This design was run with modified .lib files in place of the original ASAP7 PDK's. Gate delays, capacitances and power were changed (see the excerpt below), so these are not the results of the original ASAP7. The PDK's .lef, .gds and wire RC files are unchanged.

**src/rtl/data_matrix_ir_queue.sv**
```systemverilog
`default_nettype none
// ============================================================================
// Module      : data_matrix_ir_queue
// Description : DEPTH-entry instruction-register FIFO for the LC-3 datapath.
//               Captures bus words on ld_ir, presents the oldest word as ir,
//               reports occupancy and sticky overflow/underflow, and supports
//               a synchronous flush for branch/interrupt redirection.
// Revision    : 1.0 - initial release
// ============================================================================
module data_matrix_ir_queue #(
    parameter  int DW    = 16,
    parameter  int DEPTH = 4,
    localparam int AW    = $clog2(DEPTH)
) (
    input  logic          clk,
    input  logic          rst,
    input  logic [DW-1:0] bus,
    input  logic          ld_ir,
    input  logic          ir_rd,
    input  logic          flush,
    output logic [DW-1:0] ir,
    output logic [3:0]    opcode,
    output logic          ir_vld,
    output logic          ir_full,
    output logic [AW:0]   count,
    output logic          ovf,
    output logic          udf
);

    localparam logic [AW:0] C_DEPTH = (AW + 1)'(DEPTH);

    logic [DW-1:0] r_mem [DEPTH];
    logic [AW-1:0] r_wr_ptr;
    logic [AW-1:0] r_rd_ptr;
    logic [AW:0]   r_count;
    logic          r_ovf;
    logic          r_udf;

    logic          w_vld;
    logic          w_full;
    logic          w_push_ok;
    logic          w_pop_ok;

    // Status derived purely from registered occupancy.
    assign w_vld  = (r_count != '0);
    assign w_full = (r_count == C_DEPTH);

    // A push into a full queue is still taken when the head is being
    // consumed in the same cycle; a pop never bypasses a same-cycle push.
    assign w_push_ok = ld_ir && (!w_full || ir_rd);
    assign w_pop_ok  = ir_rd && w_vld;

    // Storage array; contents need no reset because ir is gated by ir_vld.
    always_ff @(posedge clk) begin
        if (!flush && w_push_ok) begin
            r_mem[r_wr_ptr] <= bus;
        end
    end

    // Pointers, occupancy and sticky error flags; flush has top priority.
    always_ff @(posedge clk or posedge rst) begin
        if (rst) begin
            r_wr_ptr <= '0;
            r_rd_ptr <= '0;
            r_count  <= '0;
            r_ovf    <= 1'b0;
            r_udf    <= 1'b0;
        end else if (flush) begin
            r_wr_ptr <= '0;
            r_rd_ptr <= '0;
            r_count  <= '0;
            r_ovf    <= 1'b0;
            r_udf    <= 1'b0;
        end else begin
            if (w_push_ok) begin
                r_wr_ptr <= r_wr_ptr + 1'b1;
            end
            if (ld_ir && !w_push_ok) begin
                r_ovf <= 1'b1;
            end
            if (w_pop_ok) begin
                r_rd_ptr <= r_rd_ptr + 1'b1;
            end
            if (ir_rd && !w_vld) begin
                r_udf <= 1'b1;
            end
            if (w_push_ok && !w_pop_ok) begin
                r_count <= r_count + 1'b1;
            end else if (w_pop_ok && !w_push_ok) begin
                r_count <= r_count - 1'b1;
            end
        end
    end

    // Head word is forced to zero whenever the queue is empty.
    assign ir      = w_vld ? r_mem[r_rd_ptr] : '0;
    assign opcode  = ir[15:12];
    assign ir_vld  = w_vld;
    assign ir_full = w_full;
    assign count   = r_count;
    assign ovf     = r_ovf;
    assign udf     = r_udf;

endmodule
`default_nettype wire

```
**config.mk**
```make
export PLATFORM = asap7
export DESIGN_NAME = data_matrix_ir_queue
export DESIGN_NICKNAME = d
export VERILOG_FILES = /design/src/rtl/data_matrix_ir_queue.sv
export SDC_FILE = /design/constraint.sdc
export NUM_CORES = 1
export LEC_CHECK = 0
export ABC_AREA = 0
export BC_NLDM_LIB_FILES = /design/modified/asap7sc7p5t_AO_RVT_FF_nldm_211120.lib /design/modified/asap7sc7p5t_INVBUF_RVT_FF_nldm_220122.lib /design/modified/asap7sc7p5t_OA_RVT_FF_nldm_211120.lib /design/modified/asap7sc7p5t_SIMPLE_RVT_FF_nldm_211120.lib /design/modified/asap7sc7p5t_SEQ_RVT_FF_nldm_220123.lib
export BUFFER_PORTS_ARGS = -buffer_cell BUFx3_ASAP7_75t_R
export CAP_MARGIN = 40
export CORE_MARGIN = 2.5
export CORE_UTILIZATION = 40
export CORNER = BC
export CTS_CLUSTER_SIZE = 24
export DETAILED_ROUTE_END_ITERATION = 10
export SLEW_MARGIN = 20
export SYNTH_ARGS = -nofsm -noshare
export SYNTH_HDL_FRONTEND = slang
export SYNTH_SLANG_ARGS = --single-unit
```
**constraint.sdc**
```tcl
# times in ps, capacitances in fF
create_clock -name clk -period 195 [get_ports clk]
set_clock_uncertainty 15 [all_clocks]
set_input_delay 9.75 -clock clk [delete_from_list [all_inputs] [get_ports clk]]
set_output_delay 9.75 -clock clk [all_outputs]
set_load 1 [all_outputs]
```
**asap7_excerpts/config.mk**
```make
# Excerpt of asap7/config.mk
# A value set with ?= is a default, which the design's own settings replace.
export DONT_USE_CELLS          = *x1p*_ASAP7* *xp*_ASAP7*
export DONT_USE_CELLS          += SDF* ICG*
export IO_PLACER_H             ?= M4
export IO_PLACER_V             ?= M5
export PLACE_DENSITY ?= 0.60
export MIN_ROUTING_LAYER       ?= M2
export MIN_CLK_ROUTING_LAYER   ?= M4
export MAX_ROUTING_LAYER       ?= M7
```
**asap7_excerpts/tech.lef**
```lef
# Excerpt of asap7/lef/asap7_tech_1x_201209.lef
LAYER M2
  TYPE ROUTING ;
  DIRECTION HORIZONTAL ;
  WIDTH 0.018 ;
  PITCH 0.045 0.036 ;
END M2
LAYER M3
  TYPE ROUTING ;
  DIRECTION VERTICAL ;
  PITCH 0.036 ;
  WIDTH 0.018 ;
END M3
LAYER M4
  TYPE ROUTING ;
  DIRECTION HORIZONTAL ;
  PITCH 0.048 ;
  WIDTH 0.024 ;
END M4
LAYER M5
  TYPE ROUTING ;
  DIRECTION VERTICAL ;
  PITCH 0.048 ;
  WIDTH 0.024 ;
END M5
LAYER M6
  TYPE ROUTING ;
  DIRECTION HORIZONTAL ;
  PITCH 0.064 ;
  WIDTH 0.032 ;
END M6
LAYER M7
  TYPE ROUTING ;
  DIRECTION VERTICAL ;
  PITCH 0.064 ;
  WIDTH 0.032 ;
  TYPE ROUTING ;
  DIRECTION VERTICAL ;
END M7
# Excerpt of asap7/lef/asap7sc7p5t_28_R_1x_220121a.lef
SITE asap7sc7p5t
  CLASS CORE ;
  SIZE 0.054 BY 0.270 ;
END asap7sc7p5t
```
**asap7_excerpts/setRC.tcl**
```tcl
# Excerpt of asap7/setRC.tcl
# Resistance in kohm and capacitance in fF, per um of wire. Final timing uses extracted values instead.
set_layer_rc -layer M2 -resistance 4.62311E-02 -capacitance 1.84542E-01
set_layer_rc -layer M3 -resistance 3.63251E-02 -capacitance 1.53955E-01
set_layer_rc -layer M4 -resistance 2.03083E-02 -capacitance 1.89434E-01
set_layer_rc -layer M5 -resistance 1.93005E-02 -capacitance 1.71593E-01
set_layer_rc -layer M6 -resistance 1.18619E-02 -capacitance 1.76146E-01
set_layer_rc -layer M7 -resistance 1.25311E-02 -capacitance 1.47030E-01
set_wire_rc -signal -resistance 3.23151E-02 -capacitance 1.73323E-01
set_wire_rc -clock -resistance 5.13971E-02 -capacitance 1.44549E-01
```
**asap7_excerpts/modified/cells.lib**
```liberty
/* modified .lib: these are not the original PDK's values */
/* Excerpt of the modified library that the flow read. Cells: for some kinds of gate, the type with
   the most total area after synthesis of the first run. It also covers part of the worst setup path
   after layout of the first run. Some of that path's arcs have their delay table, with only the
   index points near the path's slews and loads. Where several tables fit an arc's edges, the
   slowest sets its delay; tables that set no delay on this path are left out. Further tables are
   examples, with their first few index points only. All files have the units and conditions of the
   first. Everything else is left out. */
/* /design/modified/asap7sc7p5t_AO_RVT_FF_nldm_211120.lib (modified) */
library (asap7sc7p5t_AO_RVT_FF_nldm_211120) {
  delay_model : table_lookup;
  capacitive_load_unit (1,ff);
  leakage_power_unit : "1pW";
  time_unit : "1ps";
  voltage_unit : "1V";
  input_threshold_pct_fall : 50;
  input_threshold_pct_rise : 50;
  nom_voltage : 0.77;
  output_threshold_pct_fall : 50;
  output_threshold_pct_rise : 50;
  slew_lower_threshold_pct_fall : 10;
  slew_lower_threshold_pct_rise : 10;
  slew_upper_threshold_pct_fall : 90;
  slew_upper_threshold_pct_rise : 90;
  lu_table_template (delay_template_7x7_x1) {
    variable_1 : input_net_transition;
    variable_2 : total_output_net_capacitance;
  }
  power_lut_template (power_template_7x7_x1) {
    variable_1 : input_transition_time;
    variable_2 : total_output_net_capacitance;
  }
  cell (AO21x1_ASAP7_75t_R) {
    area : 0.08748;
    leakage_power () {
      value : 93.4972;
    }
    pin (Y) {
      direction : output;
      function : "(A1 * A2) + (B)";
      timing () {
        related_pin : "A1";
        timing_sense : positive_unate;
        timing_type : combinational;
        cell_rise (delay_template_7x7_x1) {
          index_1 ("5, 10, 20");
          index_2 ("0.72, 1.44, 2.88");
          values ( \
            "10.7058, 12.6808, 16.2183", \
            "11.4681, 13.4463, 16.9791", \
            "12.7302, 14.7446, 18.315" \
          );
        }
      }
      internal_power () {
        related_pin : "B";
        when : "(!A1 * !A2)";
        rise_power (power_template_7x7_x1) {
          index_1 ("5, 10, 20");
          index_2 ("0.72, 1.44");
          values ( \
            "0.137019, 0.143465", \
            "0.13044, 0.135744", \
            "0.126588, 0.131396" \
          );
        }
      }
    }
    pin (A1) {
      direction : input;
      capacitance : 0.570407;
      rise_capacitance : 0.570407;
      fall_capacitance : 0.562669;
    }
    pin (A2) {
      direction : input;
      capacitance : 0.583439;
      rise_capacitance : 0.583439;
      fall_capacitance : 0.583281;
    }
    pin (B) {
      direction : input;
      capacitance : 0.583706;
      rise_capacitance : 0.576673;
      fall_capacitance : 0.583706;
    }
  }
}
/* /design/modified/asap7sc7p5t_INVBUF_RVT_FF_nldm_220122.lib (modified) */
library (asap7sc7p5t_INVBUF_RVT_FF_nldm_211120) {
  lu_table_template (delay_template_7x7_x1) {
    variable_1 : input_net_transition;
    variable_2 : total_output_net_capacitance;
  }
  cell (BUFx12f_ASAP7_75t_R) {
    area : 0.26244;
    pin (Y) {
      direction : output;
      function : "A";
      timing () {
        related_pin : "A";
        timing_sense : positive_unate;
        timing_type : combinational;
        cell_fall (delay_template_7x7_x1) {
          index_1 ("5, 10, 20");
          index_2 ("11.52, 23.04");
          values ( \
            "13.299, 16.0678", \
            "14.8228, 17.6127", \
            "17.6951, 20.5015" \
          );
        }
      }
    }
    pin (A) {
      direction : input;
      capacitance : 2.49768;
      rise_capacitance : 2.49768;
      fall_capacitance : 2.49303;
    }
  }
  cell (BUFx2_ASAP7_75t_R) {
    area : 0.0729;
    leakage_power () {
      value : 96.5462;
    }
    pin (Y) {
      direction : output;
      function : "A";
    }
    pin (A) {
      direction : input;
      capacitance : 0.55396;
      rise_capacitance : 0.55396;
      fall_capacitance : 0.553638;
    }
  }
  cell (INVx1_ASAP7_75t_R) {
    area : 0.04374;
    leakage_power () {
      value : 48.9243;
    }
    pin (Y) {
      direction : output;
      function : "!A";
      timing () {
        related_pin : "A";
        timing_sense : negative_unate;
        timing_type : combinational;
        cell_rise (delay_template_7x7_x1) {
          index_1 ("5, 10, 20");
          index_2 ("0.72, 1.44");
          values ( \
            "6.79544, 9.37931", \
            "8.72925, 11.5796", \
            "11.466, 15.2521" \
          );
        }
      }
    }
    pin (A) {
      direction : input;
      capacitance : 0.629019;
      rise_capacitance : 0.628984;
      fall_capacitance : 0.629019;
    }
  }
}
/* /design/modified/asap7sc7p5t_OA_RVT_FF_nldm_211120.lib (modified) */
library (asap7sc7p5t_OA_RVT_FF_nldm_211120) {
  lu_table_template (delay_template_7x7_x1) {
    variable_1 : input_net_transition;
    variable_2 : total_output_net_capacitance;
  }
  power_lut_template (power_template_7x7_x1) {
    variable_1 : input_transition_time;
    variable_2 : total_output_net_capacitance;
  }
  cell (OA211x2_ASAP7_75t_R) {
    area : 0.11664;
    leakage_power () {
      value : 131.844;
    }
    pin (Y) {
      direction : output;
      function : "(A1 * B * C) + (A2 * B * C)";
      timing () {
        related_pin : "B";
        timing_sense : positive_unate;
        timing_type : combinational;
        when : "(A1 * !A2 * C)";
        cell_rise (delay_template_7x7_x1) {
          index_1 ("10, 20");
          index_2 ("1.44, 2.88");
          values ( \
            "22.6851, 25.7877", \
            "24.991, 28.0941" \
          );
        }
      }
      internal_power () {
        related_pin : "C";
        when : "(!A1 * A2 * B)";
        rise_power (power_template_7x7_x1) {
          index_1 ("5, 10, 20");
          index_2 ("1.44, 2.88, 5.76");
          values ( \
            "0.222521, 0.228338, 0.237292", \
            "0.220458, 0.226078, 0.235109", \
            "0.217896, 0.222645, 0.225414" \
          );
        }
      }
    }
    pin (A1) {
      direction : input;
      capacitance : 0.671046;
      rise_capacitance : 0.665432;
      fall_capacitance : 0.671046;
    }
    pin (A2) {
      direction : input;
      capacitance : 0.70732;
      rise_capacitance : 0.706883;
      fall_capacitance : 0.70732;
    }
    pin (B) {
      direction : input;
      capacitance : 0.541901;
      rise_capacitance : 0.541901;
      fall_capacitance : 0.533561;
    }
    pin (C) {
      direction : input;
      capacitance : 0.554604;
      rise_capacitance : 0.554604;
      fall_capacitance : 0.544536;
    }
  }
}
/* /design/modified/asap7sc7p5t_SIMPLE_RVT_FF_nldm_211120.lib (modified) */
library (asap7sc7p5t_SIMPLE_RVT_FF_nldm_250407) {
  lu_table_template (delay_template_7x7) {
    variable_1 : input_net_transition;
    variable_2 : total_output_net_capacitance;
  }
  cell (AND4x1_ASAP7_75t_R) {
    area : 0.10206;
    cell_leakage_power : 77.8867;
    leakage_power () {
      value : 77.8867;
    }
    pin (Y) {
      direction : output;
      function : "(A * B * C * D)";
      timing () {
        related_pin : "A";
        timing_sense : positive_unate;
        timing_type : combinational;
        cell_rise (delay_template_7x7) {
          index_1 ("5, 10, 20");
          index_2 ("0.72, 1.44, 2.88");
          values ( \
            "19.415, 22.358, 27.2983", \
            "20.5957, 23.5374, 28.4653", \
            "23.2388, 26.1671, 31.0801" \
          );
        }
      }
    }
    pin (A) {
      direction : input;
      capacitance : 0.637862;
      rise_capacitance : 0.636696;
      fall_capacitance : 0.637862;
    }
    pin (B) {
      direction : input;
      capacitance : 0.595443;
      rise_capacitance : 0.595443;
      fall_capacitance : 0.585217;
    }
    pin (C) {
      direction : input;
      capacitance : 0.593748;
      rise_capacitance : 0.593748;
      fall_capacitance : 0.582613;
    }
    pin (D) {
      direction : input;
      capacitance : 0.611154;
      rise_capacitance : 0.611154;
      fall_capacitance : 0.599313;
    }
  }
  cell (NAND2x1_ASAP7_75t_R) {
    area : 0.08748;
    cell_leakage_power : 130.711;
    leakage_power () {
      value : 130.711;
    }
    pin (Y) {
      direction : output;
      function : "(!A) + (!B)";
      timing () {
        related_pin : "A";
        timing_sense : negative_unate;
        timing_type : combinational;
        cell_rise (delay_template_7x7) {
          index_1 ("10, 20, 40");
          index_2 ("0.72, 1.44");
          values ( \
            "9.6758, 11.7504", \
            "12.6631, 15.1316", \
            "16.9873, 20.1598" \
          );
        }
      }
    }
    pin (A) {
      direction : input;
      capacitance : 1.0574;
      rise_capacitance : 1.0574;
      fall_capacitance : 1.0244;
    }
    pin (B) {
      direction : input;
      capacitance : 1.05894;
      rise_capacitance : 1.05736;
      fall_capacitance : 1.05894;
    }
  }
  cell (NOR2x1_ASAP7_75t_R) {
    area : 0.08748;
    cell_leakage_power : 94.9569;
    leakage_power () {
      value : 94.9569;
    }
    pin (Y) {
      direction : output;
      function : "(!A * !B)";
      timing () {
        related_pin : "A";
        timing_sense : negative_unate;
        timing_type : combinational;
        cell_rise (delay_template_7x7) {
          index_1 ("5, 10");
          index_2 ("0.72, 1.44, 2.88");
          values ( \
            "9.12969, 11.6715, 16.6431", \
            "10.7696, 13.3926, 18.389" \
          );
        }
      }
    }
    pin (A) {
      direction : input;
      capacitance : 1.41627;
      rise_capacitance : 1.36858;
      fall_capacitance : 1.41627;
    }
    pin (B) {
      direction : input;
      capacitance : 1.43545;
      rise_capacitance : 1.43545;
      fall_capacitance : 1.4329;
    }
  }
  cell (OR4x1_ASAP7_75t_R) {
    area : 0.10206;
    cell_leakage_power : 67.6072;
    leakage_power () {
      value : 67.6072;
    }
    pin (Y) {
      direction : output;
      function : "(A) + (B) + (C) + (D)";
      timing () {
        related_pin : "A";
        timing_sense : positive_unate;
        timing_type : combinational;
        cell_rise (delay_template_7x7) {
          index_1 ("5, 10, 20");
          index_2 ("0.72, 1.44, 2.88");
          values ( \
            "10.7739, 12.9985, 17.1704", \
            "12.3133, 14.5406, 18.7247", \
            "14.4354, 16.707, 20.9267" \
          );
        }
      }
    }
    pin (A) {
      direction : input;
      capacitance : 0.689777;
      rise_capacitance : 0.689777;
      fall_capacitance : 0.688149;
    }
    pin (B) {
      direction : input;
      capacitance : 0.644327;
      rise_capacitance : 0.632251;
      fall_capacitance : 0.644327;
    }
    pin (C) {
      direction : input;
      capacitance : 0.642951;
      rise_capacitance : 0.629649;
      fall_capacitance : 0.642951;
    }
    pin (D) {
      direction : input;
      capacitance : 0.661965;
      rise_capacitance : 0.647504;
      fall_capacitance : 0.661965;
    }
  }
  cell (TIEHIx1_ASAP7_75t_R) {
    area : 0.04374;
    cell_leakage_power : 0.916737;
    leakage_power () {
      value : 0.916737;
    }
    pin (H) {
      direction : output;
      function : "1";
    }
  }
  cell (XOR2x2_ASAP7_75t_R) {
    area : 0.16038;
    cell_leakage_power : 197.15;
    leakage_power () {
      value : 197.15;
    }
    pin (Y) {
      direction : output;
      function : "(A * !B) + (!A * B)";
      timing () {
        related_pin : "A";
        timing_sense : non_unate;
        timing_type : combinational;
        cell_rise (delay_template_7x7) {
          index_1 ("5, 10");
          index_2 ("1.44, 2.88, 5.76");
          values ( \
            "31.451, 34.9709, 40.9629", \
            "33.4488, 36.9744, 42.9651" \
          );
        }
      }
    }
    pin (A) {
      direction : input;
      capacitance : 0.975909;
      rise_capacitance : 0.900345;
      fall_capacitance : 0.975909;
    }
    pin (B) {
      direction : input;
      capacitance : 1.06011;
      rise_capacitance : 1.06011;
      fall_capacitance : 1.0537;
    }
  }
}
/* /design/modified/asap7sc7p5t_SEQ_RVT_FF_nldm_220123.lib (modified) */
library (asap7sc7p5t_SEQ_RVT_FF_nldm_220123) {
  lu_table_template (delay_template_7x7) {
    variable_1 : input_net_transition;
    variable_2 : total_output_net_capacitance;
  }
  power_lut_template (passive_power_template_7x1) {
    variable_1 : input_transition_time;
  }
  cell (DFFASRHQNx1_ASAP7_75t_R) {
    area : 0.37908;
    pin (QN) {
      direction : output;
      function : "IQN";
      timing () {
        related_pin : "CLK";
        timing_sense : non_unate;
        timing_type : rising_edge;
        cell_fall (delay_template_7x7) {
          index_1 ("10, 20");
          index_2 ("1.44, 2.88, 5.76");
          values ( \
            "36.5208, 42.0162, 50.3947", \
            "38.9533, 44.4562, 52.8351" \
          );
        }
      }
    }
    pin (CLK) {
      direction : input;
      capacitance : 0.467931;
      rise_capacitance : 0.467931;
      fall_capacitance : 0.467751;
    }
    pin (D) {
      direction : input;
      capacitance : 0.579789;
      rise_capacitance : 0.579789;
      fall_capacitance : 0.577075;
    }
    pin (RESETN) {
      direction : input;
      capacitance : 0.746705;
      rise_capacitance : 0.746705;
      fall_capacitance : 0.744282;
    }
    pin (SETN) {
      direction : input;
      capacitance : 1.08295;
      rise_capacitance : 1.08076;
      fall_capacitance : 1.08295;
    }
    ff (IQN,IQNN) {
      clear : "!SETN";
      clocked_on : "CLK";
      next_state : "!D";
      preset : "!RESETN";
    }
  }
  cell (DFFHQNx1_ASAP7_75t_R) {
    area : 0.2916;
    leakage_power () {
      value : 209.47;
    }
    pin (QN) {
      direction : output;
      function : "IQN";
    }
    pin (CLK) {
      direction : input;
      capacitance : 0.485469;
      rise_capacitance : 0.481228;
      fall_capacitance : 0.485469;
      internal_power () {
        when : "(!D * !QN)";
        fall_power (passive_power_template_7x1) {
          index_1 ("5, 10, 20");
          values ( \
            "0.963518, 0.955741, 0.948819" \
          );
        }
      }
    }
    pin (D) {
      direction : input;
      capacitance : 0.577855;
      rise_capacitance : 0.577855;
      fall_capacitance : 0.575908;
    }
    ff (IQN,IQNN) {
      clocked_on : "CLK";
      next_state : "!D";
    }
  }
}
```
(results with the modified .lib)
Use of the excerpt's cells after synthesis of the first run
Cells by type
  DFFHQNx1: number 64, total area 18.662 um^2
  AO21x1: number 47, total area 4.112 um^2
  OA211x2: number 34, total area 3.966 um^2
  DFFASRHQNx1: number 9, total area 3.412 um^2
  AND4x1: number 33, total area 3.368 um^2
  INVx1: number 75, total area 3.280 um^2
  NAND2x1: number 35, total area 3.062 um^2
  BUFx2: number 30, total area 2.187 um^2
  OR4x1: number 17, total area 1.735 um^2
  NOR2x1: number 4, total area 0.350 um^2
  XOR2x2: number 2, total area 0.321 um^2
  BUFx12f: number 1, total area 0.262 um^2
  TIEHIx1: number 1, total area 0.044 um^2
  types not in the excerpt (16): number 95, total area 9.506 um^2
  total: number 447, total area 54.267 um^2

Cell delays on the worst setup path of the routed design of the first run
Loads are pin plus wire capacitance. Wire resistance can move a delay away from a plain table lookup.
Start of the path
  path type: reg2out
  launch clock arrival: 44.0 ps
Arcs
  DFFASRHQNx1: timing arc CLK -> QN, edge in and out rise -> fall, wire delay to the input 0.0 ps, input slew 15.6 ps, fanout 2, load 1.99 fF, arc delay 39.9 ps
  BUFx6f: timing arc A -> Y, edge in and out fall -> fall, wire delay to the input 0.1 ps, input slew 19.7 ps, fanout 3, load 9.00 fF, arc delay 18.0 ps
  BUFx12f: timing arc A -> Y, edge in and out fall -> fall, wire delay to the input 1.0 ps, input slew 12.0 ps, fanout 22, load 22.38 fF, arc delay 14.2 ps
  NAND2x1: timing arc A -> Y, edge in and out fall -> rise, wire delay to the input 10.5 ps, input slew 35.4 ps, fanout 1, load 0.78 fF, arc delay 16.2 ps
  OA211x2: timing arc B -> Y, edge in and out rise -> rise, wire delay to the input 0.1 ps, input slew 16.6 ps, fanout 1, load 1.05 fF, arc delay 23.3 ps
  OA21x2: timing arc A1 -> Y, edge in and out rise -> rise, wire delay to the input 0.1 ps, input slew 10.1 ps, fanout 1, load 0.73 fF, arc delay 17.3 ps
  BUFx3: timing arc A -> Y, edge in and out rise -> rise, wire delay to the input 0.1 ps, input slew 7.0 ps, fanout 1, load 1.33 fF, arc delay 11.4 ps
End of the path
  data arrival time: 196.4 ps
  required time: 170.2 ps
  slack: -26.1 ps

(results with the modified .lib)
==> metrics.md, run 1 <==
| Metric | Value |
|---|---|
| Final instance area | `70.8 um2` |
| Synth Register Bits | `73` |
| Final routed DRC violation total | `0` |
| Root Buffer Master | `BUFx4_ASAP7_75t_R` |
| Leftover overflow at the end of global routing | `0` |
| Final count of pins violating max slew | `0` |
| Total power per unit cell area | `29400 nW/um2` |
| Least-Margin Pin Slew | `110 ps` |
| Die Footprint | `277 um2` |
| First-pass GRT wire length | `2090 um` |
| M3 routed WL | `654 um` |
| Area grow syn2layout | `30.4%` |
| Length in cells of the worst reg-to-reg path | `7` |
| Number of optimization iterations in the first detailed-route pass | `4` |
| Setup repair after global routing missed its margin | `yes` |
| Insertion delay to the later sink of the worst-skew pair | `44 ps` |
| Smallest hold slack | `6.07 ps` |
| Worst endpoint data arrival time | `196 ps` |
| Post-detailed-route count of antenna-violating nets | `0` |
| Max-Slew Margin vs Limit | `65.7%` |
| Starting Density | `41.4%` |
| Maximum Capacitance Violations | `0` |
| Category of the worst setup path launch point | `flop` |
| Detail Placement HPWL | `844 um` |
| Number of cell rows | `42` |
| Number of cells traversed by the worst hold path | `6` |
| Yosys warns | `1` |
| Area of the mapped netlist | `54.3 um2` |
| Vias | `4521` |
| Capturing element type of the critical path | `primary output` |
| Min Clock Period, post-route | `221 ps` |
| Ratio of cells with drive above 1 in the final layout | `45.0%` |
| Worst setup slack after layout | `-26.1 ps` |
| Die width | `16.6 um` |
| Total placed cells including tap cells | `571` |
| First DRT Iteration DRCs | `80` |
| Most frequent standard cell in the layout excluding fill and tap cells | `BUFx2_ASAP7_75t_R` |
| Clock-pin transition on the worst setup and hold timing paths | `16 ps` |
| Static Leak | `0.0592 uW` |
| Total wirelength of the detailed-routed design | `1370 um` |
| Largest net degree at the start of global routing | `49` |
| Routed M2 length | `545 um` |
| Number of instances in the synthesized netlist | `447` |
| Sink Count | `73` |
| Post-route non-filler standard cell count | `680` |
| Detailed-routed wire length on M4 | `132 um` |
| Via/cell ratio | `6.65` |
| Height of the die | `16.6 um` |
| Required time of the critical path | `170 ps` |
| Critical path peak fanout | `22` |
| Overall Global Routing Usage | `5.86%` |
| H-Tree Level Count | `3` |
| Post-synthesis share of cell area spent on and, or, nand and nor gates | `21.9%` |
| Reg2reg setup slack | `4 ps` |
| Commonest cells after routing, fill and taps aside | `BUFx2_ASAP7_75t_R, BUFx3_ASAP7_75t_R, INVx1_ASAP7_75t_R` |
| Post-synthesis compound-gate area fraction | `23.4%` |
| Routed wirelength normalized by instance count | `2.01 um` |
| Via count of the first global-routing pass | `4100` |
| Standard cell core area | `131 um2` |
| Mean post-synth cell area | `0.121 um2` |
| Count of antenna diodes in the layout | `0` |
| Setup CP Type | `reg -> out` |
| Core Util, Final | `54.0%` |
| Number of fill cells in the layout | `718` |
| Violations in the final reports | `negative setup slack` |
| Clock tree from TritonCTS | `done` |
| I/O pin total | `48` |
| Maximum clock path buffer count | `2` |
| Largest family of logic cells by synthesized area | `compound AO/OA/AOI/OAI gates` |
| Sequential fraction of the synthesis area | `40.7%` |
| Xor/xnor cell area share of the yosys netlist | `0.887%` |
| Overall power | `2080 uW` |
| Hold Path End | `r_mem[1][6]$_DFFE_PP_` |
| Outcome | `finished, violations left` |
| VDD IR-drop max | `6.69 mV` |
| Hold Path Origin | `bus[6]` |
| Maximum operating frequency | `4520 MHz` |
| Number of hold violations in the final report | `0` |
| Fin crit share | `113%` |
| Adder and majority gate portion of the synthesized area | `0%` |
| Inserted Clock Buffers | `9` |
| Hold Path Class | `in -> reg` |
| Critical R2R Capture | `r_mem[3][12]$_DFFE_PP_` |
| Critical register-to-register path startpoint | `count[1]$_DFFE_PP0P_` |
| Area after DPL | `60.5 um2` |
| Final setup violation count | `20` |
| Final net count | `613` |
| Global placer's final weighted congestion | `0.526` |
| Synth cell types | `29` |
| Count of input and output buffers | `47` |
timing repair:
| action | 4_1_cts | 5_1_grt |
|---|---|---|
| setup buffers | 5 | 6 |
| resized for setup | 8 | 8 |
| endpoints found under the setup margin | 21 | 25 |
| endpoints found under the hold margin | 82 | 0 |
| cloned | 3 | 2 |
| pin swaps | 6 | 6 |
| hold buffers | 78 | 0 |
registers in the layout, summed over array words and instances, names as in the netlist:
| signal | flops |
|---|---|
| udf | 1 |
| ovf | 1 |
| r_mem | 64 |
| r_wr_ptr | 2 |
| r_rd_ptr | 2 |
| count | 3 |
per-stage QoR:
stage | setup WS [ps] | setup TNS [ps]
3_3_place_gp | 19.9 | 0
4_1_cts | -22.1 | -418
6_report | -26.1 | -443
5_1_grt | -29.2 | -556
3_5_place_dp | 15.6 | 0
2_1_floorplan | 4.82 | 0
how the worst max path moves through the flow:
stage                            startpoint                endpoint  slack (ps)  cells past startpoint
finish              r_rd_ptr[0]$_DFFE_PP0P_                   ir[5]         -26                      6
global route        r_rd_ptr[0]$_DFFE_PP0P_                   ir[5]         -29                      6
CTS                 r_rd_ptr[0]$_DFFE_PP0P_               opcode[2]         -22                      6
detailed placement     count[1]$_DFFE_PP0P_  r_mem[3][12]$_DFFE_PP_          16                      6
global placement       count[1]$_DFFE_PP0P_  r_mem[3][12]$_DFFE_PP_          20                      6
floorplan           r_rd_ptr[1]$_DFFE_PP0P_               opcode[0]           5                      5
Yosys cell counts (all sizes together):
master / n / area, um2
XOR2: 2 / 0.321
OR3: 8 / 0.700
AO21: 47 / 4.11
DFFHQN: 64 / 18.7
INV: 77 / 3.41
OR2: 1 / 0.0875
OA21: 36 / 3.67
OA211: 34 / 3.97
NAND2: 36 / 3.21
TIEHI: 1 / 0.0437
OAI21: 2 / 0.233
OR4: 17 / 1.74
XNOR2: 1 / 0.160
AND3: 23 / 2.01
BUF: 42 / 3.65
AND4: 33 / 3.37
OA33: 1 / 0.146
AND2: 5 / 0.437
AO211: 1 / 0.233
NOR2: 4 / 0.350
AOI21: 3 / 0.350
DFFASRHQN: 9 / 3.41
metal layers:
layer  track usage (%)  up-vias  part of all wire [%]
M1                   -     1797                     -
M2                12.9     2462                    40
M3                11.7      224                    48
M4                1.85       38                   9.6
M5                1.89        0                   2.8
M6                   0        0                     0
M7                   0        -                     0
power breakdown:
part           switching [uW]  internal [uW]  leakage (uW)
combinational             254            324        0.0422
clock                     193            204       0.00164
sequential               68.9           1040        0.0153
total                     515           1570        0.0592
layout make-up:
class,instances,area (um2),area share (%)
flip-flops and latches,73,22.1,31.2
multi-input cells,254,25.2,35.6
clock inverters,1,0.0729,0.103
inverters,77,3.46,4.88
repair buffers,168,15.4,21.7
tie cells,9,0.394,0.556
well taps,84,2.45,3.46
clock buffers,14,1.74,2.45
critical path, cell delays in order (launching register included):
cell and delay [ps]:
DFFASRHQNx1_ASAP7_75t_R 40, BUFx6f_ASAP7_75t_R 18, BUFx12f_ASAP7_75t_R 14, NAND2x1_ASAP7_75t_R 16, OA211x2_ASAP7_75t_R 23, OA21x2_ASAP7_75t_R 17
BUFx3_ASAP7_75t_R 11
cell families after synthesis:
logic type,count (synthesis)
simple gates,127
compound gates,124
buf+inv,119
flops,73
xor+xnor,3
other cells,1
(Power assumes the default switching activity.)
==> inputs of run 2 (changes only) <==
--- a/config.mk
+++ b/config.mk
@@ -14,6 +14,7 @@
 export CORNER = BC
 export CTS_CLUSTER_SIZE = 24
 export DETAILED_ROUTE_END_ITERATION = 10
+export PLACE_DENSITY_LB_ADDON = 0.3
 export SLEW_MARGIN = 20
 export SYNTH_ARGS = -nofsm -noshare
 export SYNTH_HDL_FRONTEND = slang
(results with the modified .lib)
==> run 2 against run 1 <==
  * The run still ends with negative setup slack unresolved
  * Via count is 1.4% higher
  * Critical path depth is the same
  * Clock power up 15%
  * Sequential share of layout area down 0.26 points
  * Flip-flop and latch count unchanged
  * Worst hold slack got worse by 2.4 ps
  * First-iteration DRC count is 57% higher
  * Critical endpoint is now ir[7]
  * Routed wire length increased by 1.3%
==> metrics.md, run 2 (synthesis gave the netlist of run 1 again) <==
| Metric | Value |
|---|---|
| Number of cells traversed by the worst hold path | `5 (was 6)` |
| VDD IR-drop max | `6.86 mV (was 6.69 mV)` |
| Die Footprint | `277 um2 (unchanged)` |
| Detail Placement HPWL | `825 um (was 844 um)` |
| Switching Fraction | `24.6% (was 24.8%)` |
| Maximum Capacitance Violations | `0 (unchanged)` |
| Overall Global Routing Usage | `5.96% (was 5.86%)` |
| Detailed-routed wire length on M4 | `133 um (was 132 um)` |
| Slowest Stage Delay on Critical Path | `37 ps (was 40 ps)` |
| Net switching power | `529 uW (was 515 uW)` |
| Cell-by-cell trace of the critical path | `BUFx6f, BUFx6f, BUFx12f, OA211x2, OA21x2, BUFx3 (was BUFx6f, BUFx12f, NAND2x1, OA211x2, OA21x2, BUFx3)` |
| Area grow syn2layout | `31.5% (was 30.4%)` |
| Largest net degree at the start of global routing | `49 (unchanged)` |
| Reg2reg setup slack | `-4 ps (was 4 ps)` |
| First DRT Iteration DRCs | `126 (was 80)` |
| Outcome | `finished, violations left (unchanged)` |
| Critical path peak fanout | `15 (was 22)` |
| Sink Count | `73 (unchanged)` |
| Fin crit share | `111% (was 113%)` |
| Most frequent standard cell in the layout excluding fill and tap cells | `BUFx2_ASAP7_75t_R (unchanged)` |
| Clock tree from TritonCTS | `done (unchanged)` |
| Length in cells of the worst reg-to-reg path | `7 (unchanged)` |
| Hold Path Class | `in -> reg (unchanged)` |
| Maximum operating frequency | `4600 MHz (was 4520 MHz)` |
| Total power per unit cell area | `30100 nW/um2 (was 29400 nW/um2)` |
| Insertion delay to the later sink of the worst-skew pair | `44 ps (about the same)` |
| Ratio of cells with drive above 1 in the final layout | `45.1% (was 45.0%)` |
| Final count of pins violating max slew | `0 (unchanged)` |
| Number of fill cells in the layout | `683 (was 718)` |
| Global placer's final weighted congestion | `0.535 (was 0.526)` |
| Final routed DRC violation total | `0 (unchanged)` |
| Total wirelength of the detailed-routed design | `1390 um (was 1370 um)` |
| Top layer reached by signal wires | `M5 (unchanged)` |
| Setup CP Type | `reg -> out (unchanged)` |
| Final net count | `610 (was 613)` |
| Commonest cells after routing, fill and taps aside | `BUFx2_ASAP7_75t_R, INVx1_ASAP7_75t_R, BUFx3_ASAP7_75t_R (was BUFx2_ASAP7_75t_R, BUFx3_ASAP7_75t_R, INVx1_ASAP7_75t_R)` |
| Height of the die | `16.6 um (unchanged)` |
| Biggest register | `r_mem (unchanged)` |
| Routed wirelength normalized by instance count | `2.05 um (was 2.01 um)` |
| Core Util, Final | `54.5% (was 54.0%)` |
| Root Buffer Master | `BUFx4_ASAP7_75t_R (unchanged)` |
| Portion of total power attributed to the clock network | `21.3% (was 19.1%)` |
| Min Clock Period, post-route | `217 ps (was 221 ps)` |
| Violations in the final reports | `negative setup slack (unchanged)` |
| Count of antenna diodes in the layout | `0 (unchanged)` |
| Least-Margin Pin Slew | `111 ps (was 110 ps)` |
| Number of hold violations in the final report | `0 (unchanged)` |
| Via/cell ratio | `6.76 (was 6.65)` |
| Required time of the critical path | `170 ps (about the same)` |
| Via count of the first global-routing pass | `4261 (was 4100)` |
| M3 routed WL | `686 um (was 654 um)` |
| Max-Slew Margin vs Limit | `65.3% (was 65.7%)` |
| Setup repair after global routing missed its margin | `yes (unchanged)` |
| Reg power frac | `51.5% (was 53.2%)` |
| H-Tree Level Count | `3 (unchanged)` |
| Post-route non-filler standard cell count | `678 (was 680)` |
| Inserted Clock Buffers | `9 (unchanged)` |
| Overall power | `2150 uW (was 2080 uW)` |
| Standard cell core area | `131 um2 (unchanged)` |
| Worst endpoint data arrival time | `193 ps (was 196 ps)` |
| Category of the worst setup path launch point | `flop (unchanged)` |
| I/O pin total | `48 (unchanged)` |
| Number of optimization iterations in the first detailed-route pass | `4 (unchanged)` |
| Static Leak | `0.0603 uW (was 0.0592 uW)` |
| Clock-pin transition on the worst setup and hold timing paths | `16 ps (about the same)` |
| Starting Density | `41.4% (unchanged)` |
| Worst setup slack after layout | `-22.3 ps (was -26.1 ps)` |
| Die width | `16.6 um (unchanged)` |
| Critical Path Slowest Stage Cell | `DFFASRHQNx1_ASAP7_75t_R (unchanged)` |
| Share of power burned in combinational logic | `27.3% (was 27.8%)` |
| Cell repeated most along the worst path | `BUFx6f_ASAP7_75t_R` |
| Post-detailed-route count of antenna-violating nets | `0 (unchanged)` |
| First-pass GRT wire length | `2140 um (was 2090 um)` |
| Capturing element type of the critical path | `primary output (unchanged)` |
| Setup total negative slack | `-430 ps (was -443 ps)` |
| Final setup violation count | `21 (was 20)` |
| Routed M2 length | `524 um (was 545 um)` |
| Leftover overflow at the end of global routing | `0 (unchanged)` |
| Count of input and output buffers | `47 (unchanged)` |
| Vias | `4586 (was 4521)` |
| Maximum clock path buffer count | `2 (unchanged)` |
| Number of cell rows | `42 (unchanged)` |
| Cell internal power dissipation | `1620 uW (was 1570 uW)` |
| Total placed cells including tap cells | `571 (unchanged)` |
| Number of flip-flops under the largest register name | `64 (unchanged)` |
run 2: layer usage:
layer,vias up,GRT usage (%)
M7,-,0
M6,0,0
M5,0,2.13
M4,33,1.51
M3,297,12.2
M2,2464,13.0
M1,1792,-
run 2: power groups by stage:
stage	Sequential, uW	Combinational, uW	Clock [uW]
after global routing	1110	613	477
after global placement	1130	506	0
after floorplan	1120	428	0
after detailed placement	1130	511	0
final	1110	586	457
after CTS	1110	569	458
run 2: cell type report:
type / count / area (um2) / area share, %
inverter: 77 / 3.41 / 4.78
timing repair buffer: 165 / 15.5 / 21.7
clock buffer: 14 / 2.01 / 2.82
multi-input combinational: 254 / 25.3 / 35.5
sequential: 73 / 22.1 / 30.9
tap: 84 / 2.45 / 3.43
clock inverter: 2 / 0.175 / 0.245
tie: 9 / 0.394 / 0.552
run 2: through the flow:
| stage | area (um2) | worst slack [ps] | hold slack (ps) |
|---|---|---|---|
| after floorplan | 54.6 | 4.82 | -2.20 |
| after global placement | 60.4 | 19.0 | 9.20 |
| after detailed placement | 60.4 | 18.5 | 9.31 |
| after CTS | 70.0 | -21.5 | 2.19 |
| after global routing | 71.4 | -29.1 | 4.26 |
| final | 71.4 | -22.3 | 3.69 |
run 2: worst paths after layout:
kind	startpoint	endpoint
min reg2reg	r_mem[2][6]$_DFFE_PP_	r_mem[2][6]$_DFFE_PP_
max reg2reg	r_rd_ptr[0]$_DFFE_PP0P_	r_rd_ptr[1]$_DFFE_PP0P_
max in group asynchronous	rst	ovf$_DFFE_PP0P_
min	ir_rd	count[0]$_DFFE_PP0P_
max	r_rd_ptr[0]$_DFFE_PP0P_	ir[7]
min in group asynchronous	rst	udf$_DFFE_PP0P_
run 2: what timing repair did:
| item | CTS | global route |
|---|---|---|
| setup buffers | 5 | 4 |
| gates resized for setup | 11 | 8 |
| hold buffers | 76 | 0 |
| gates cloned | 4 | 2 |
| pin swaps | 0 | 3 |
| hold endpoints to repair | 82 | 0 |
| endpoints found under the setup margin | 21 | 22 |
run 2: critical path: cells and delay by family (launching register included):
family / cells / cell delay (ps)
flops: 1 / 37
buf+inv: 4 / 62
compound gates: 2 / 44
==> inputs of run 3 (changes only) <==
--- a/config.mk
+++ b/config.mk
@@ -12,9 +12,12 @@
 export CORE_MARGIN = 2.5
 export CORE_UTILIZATION = 40
 export CORNER = BC
+export CTS_BUF_LIST = BUFx8_ASAP7_75t_R
 export CTS_CLUSTER_SIZE = 24
 export DETAILED_ROUTE_END_ITERATION = 10
+export GPL_ROUTABILITY_DRIVEN = 0
 export PLACE_DENSITY_LB_ADDON = 0.3
+export REMOVE_ABC_BUFFERS = 1
 export SLEW_MARGIN = 20
 export SYNTH_ARGS = -nofsm -noshare
 export SYNTH_HDL_FRONTEND = slang
(results with the modified .lib)
==> run 3 against run 2 <==
  * The run still ends with negative setup slack unresolved
  * Total power shrank 2.9%
  * Die area is the same
  * Clock power shrank 11%
  * Critical path type unchanged
  * Highest routed layer unchanged
==> metrics.md, run 3 (synthesis gave the netlist of run 1 again) <==
| Metric | Value |
|---|---|
| Count of antenna diodes in the layout | `0 (unchanged)` |
| Count of input and output buffers | `47 (unchanged)` |
| Total power per unit cell area | `30600 nW/um2 (was 30100 nW/um2)` |
| Critical path peak fanout | `17 (was 15)` |
| Number of optimization iterations in the first detailed-route pass | `3 (was 4)` |
| Root Buffer Master | `BUFx8_ASAP7_75t_R (was BUFx4_ASAP7_75t_R)` |
| Number of hold violations in the final report | `0 (unchanged)` |
| Worst endpoint data arrival time | `183 ps (was 193 ps)` |
| Starting Density | `41.4% (unchanged)` |
| Maximum operating frequency | `4820 MHz (was 4600 MHz)` |
| Required time of the critical path | `170 ps (about the same)` |
| First DRT Iteration DRCs | `84 (was 126)` |
| Commonest cells after routing, fill and taps aside | `INVx1_ASAP7_75t_R, BUFx3_ASAP7_75t_R, DFFHQNx1_ASAP7_75t_R (was BUFx2_ASAP7_75t_R, INVx1_ASAP7_75t_R, BUFx3_ASAP7_75t_R)` |
| Min Clock Period, post-route | `207 ps (was 217 ps)` |
| M3 routed WL | `642 um (was 686 um)` |
| Number of cell rows | `42 (unchanged)` |
| Final net count | `572 (was 610)` |
| Insertion delay to the later sink of the worst-skew pair | `38 ps (was 44 ps)` |
| Hold Path Class | `in -> reg (unchanged)` |
| Final count of pins violating max slew | `0 (unchanged)` |
| Capturing element type of the critical path | `primary output (unchanged)` |
| Detail Placement HPWL | `805 um (was 825 um)` |
| Cell-by-cell trace of the critical path | `BUFx6f, BUFx12f, NAND2x1, OA211x2, OA21x2, BUFx3 (was BUFx6f, BUFx6f, BUFx12f, OA211x2, OA21x2, BUFx3)` |
| Inserted Clock Buffers | `9 (unchanged)` |
| Maximum Capacitance Violations | `0 (unchanged)` |
| Standard cell core area | `131 um2 (unchanged)` |
| Overall power | `2090 uW (was 2150 uW)` |
| Final instance area | `68.2 um2 (was 71.4 um2)` |
| Slowest Stage Delay on Critical Path | `36 ps (was 37 ps)` |
| Via/cell ratio | `6.74 (was 6.76)` |
| Clock-pin transition on the worst setup and hold timing paths | `11 ps (was 16 ps)` |
| CP bufs+invs | `3 (was 4)` |
| Area after DPL | `60.3 um2 (was 60.4 um2)` |
| Critical Path Slowest Stage Cell | `DFFASRHQNx1_ASAP7_75t_R (unchanged)` |
| VDD IR-drop max | `8.41 mV (was 6.86 mV)` |
| Largest net degree at the start of global routing | `49 (unchanged)` |
| Routed M2 length | `524 um (unchanged)` |
| Vias | `4311 (was 4586)` |
| Detailed-routed wire length on M4 | `146 um (was 133 um)` |
| Violations in the final reports | `negative setup slack (unchanged)` |
| Die width | `16.6 um (unchanged)` |
| Setup repair after global routing missed its margin | `yes (unchanged)` |
| First-pass GRT wire length | `2050 um (was 2140 um)` |
| Area grow syn2layout | `25.7% (was 31.5%)` |
| Worst setup slack after layout | `-12.4 ps (was -22.3 ps)` |
| Clock tree from TritonCTS | `done (unchanged)` |
| Number of flip-flops under the largest register name | `64 (unchanged)` |
| Ratio of cells with drive above 1 in the final layout | `40.5% (was 45.1%)` |
| Biggest register | `r_mem (unchanged)` |
| Final setup violation count | `20 (was 21)` |
| Final routed DRC violation total | `0 (unchanged)` |
| Post-detailed-route count of antenna-violating nets | `0 (unchanged)` |
| Leftover overflow at the end of global routing | `0 (unchanged)` |
| Total wirelength of the detailed-routed design | `1360 um (was 1390 um)` |
| Setup CP Type | `reg -> out (unchanged)` |
| Least-Margin Pin Slew | `101 ps (was 111 ps)` |
| Most frequent standard cell in the layout excluding fill and tap cells | `INVx1_ASAP7_75t_R (was BUFx2_ASAP7_75t_R)` |
| Static Leak | `0.0573 uW (was 0.0603 uW)` |
| Kind of cell adding the most delay to the critical path | `compound AO/OA/AOI/OAI gates (was buffers and inverters)` |
| Number of fill cells in the layout | `707 (was 683)` |
| Maximum clock path buffer count | `2 (unchanged)` |
| Category of the worst setup path launch point | `flop (unchanged)` |
| Height of the die | `16.6 um (unchanged)` |
| Die Footprint | `277 um2 (unchanged)` |
| H-Tree Level Count | `3 (unchanged)` |
| Routed wirelength normalized by instance count | `2.12 um (was 2.05 um)` |
| Max-Slew Margin vs Limit | `68.6% (was 65.3%)` |
| Outcome | `finished, violations left (unchanged)` |
| Sink Count | `73 (unchanged)` |
| Overall Global Routing Usage | `5.81% (was 5.96%)` |
| Smallest hold slack | `2.21 ps (was 3.69 ps)` |
| Via count of the first global-routing pass | `3909 (was 4261)` |
| I/O pin total | `48 (unchanged)` |
| Fin crit share | `106% (was 111%)` |
[run 3: changes by cell type in the layout (fill, tap and decap cells not counted), moves of 2 or more]
cell,change
INVx1_ASAP7_75t_R,+3
BUFx4_ASAP7_75t_R,-9
BUFx2_ASAP7_75t_R,-35
INVx2_ASAP7_75t_R,+2
NAND2x1_ASAP7_75t_R,+2
BUFx8_ASAP7_75t_R,+7
BUFx3_ASAP7_75t_R,-3
BUFx6f_ASAP7_75t_R,-2
NAND2x2_ASAP7_75t_R,-2
BUFx12f_ASAP7_75t_R,+2
[run 3: cell type report]
type	instances	area [um2]	area share (%)
clock buffers	9	1.57	2.31
clock inverters	7	0.379	0.556
inverters	77	3.43	5.02
multi-input cells	254	25.2	37.0
flip-flops and latches	73	22.1	32.4
well taps	84	2.45	3.59
tie cells	9	0.394	0.577
repair buffers	127	12.7	18.6
[run 3: report_power, final]
group / switching [uW] / total, uW / internal, uW
registers: 68.8 / 1110 / 1040
logic: 253 / 571 / 318
clock network: 197 / 406 / 209
total: 518 / 2090 / 1570
[run 3: worst paths after layout]
kind	start	end	slack (ps)	cells past startpoint
max	r_rd_ptr[0]$_DFFE_PP0P_	ir[12]	-12	6
min	bus[6]	r_mem[1][6]$_DFFE_PP_	2	5
max reg2reg	count[2]$_DFFE_PP0P_	r_mem[3][7]$_DFFE_PP_	7	7
min reg2reg	r_mem[0][6]$_DFFE_PP_	r_mem[0][6]$_DFFE_PP_	17	1
max in group asynchronous	rst	count[1]$_DFFE_PP0P_	146	6
min in group asynchronous	rst	r_rd_ptr[0]$_DFFE_PP0P_	6	6
[run 3: what timing repair did]
action / CTS / global route
gates cloned: 5 / 1
pin swaps: 0 / 3
hold buffers: 42 / 0
endpoints found under the setup margin: 21 / 35
hold endpoints to repair: 82 / 0
setup buffers: 6 / 0
gates resized for setup: 15 / 5
[run 3: routing by layer]
| layer | vias up | global-route usage [%] | share of wire, % |
|---|---|---|---|
| M7 | - | 0 | 0 |
| M6 | 0 | 0 | 0 |
| M5 | 0 | 2.05 | 3.2 |
| M4 | 36 | 1.82 | 11 |
| M3 | 278 | 11.4 | 47 |
| M2 | 2281 | 12.9 | 39 |
| M1 | 1716 | - | - |
[run 3: stage by stage]
stage | setup WS [ps] | TNS, ps | utilization, % | cells
finish | -12.4 | -217 | 52.0 | 640
floorplan | -104 | -7179 | - | 413
global route | -17.4 | -316 | 52.0 | 640
global placement | 13.9 | 0 | 46.0 | 570
CTS | -12.3 | -209 | 51.6 | 639
detailed placement | 11.6 | 0 | 46.0 | 570
[run 3: worst min-delay path, stage by stage]
cell	delay, ps
BUFx2_ASAP7_75t_R	10
BUFx3_ASAP7_75t_R	12
BUFx2_ASAP7_75t_R	12
AND3x1_ASAP7_75t_R	10
AO21x1_ASAP7_75t_R	10
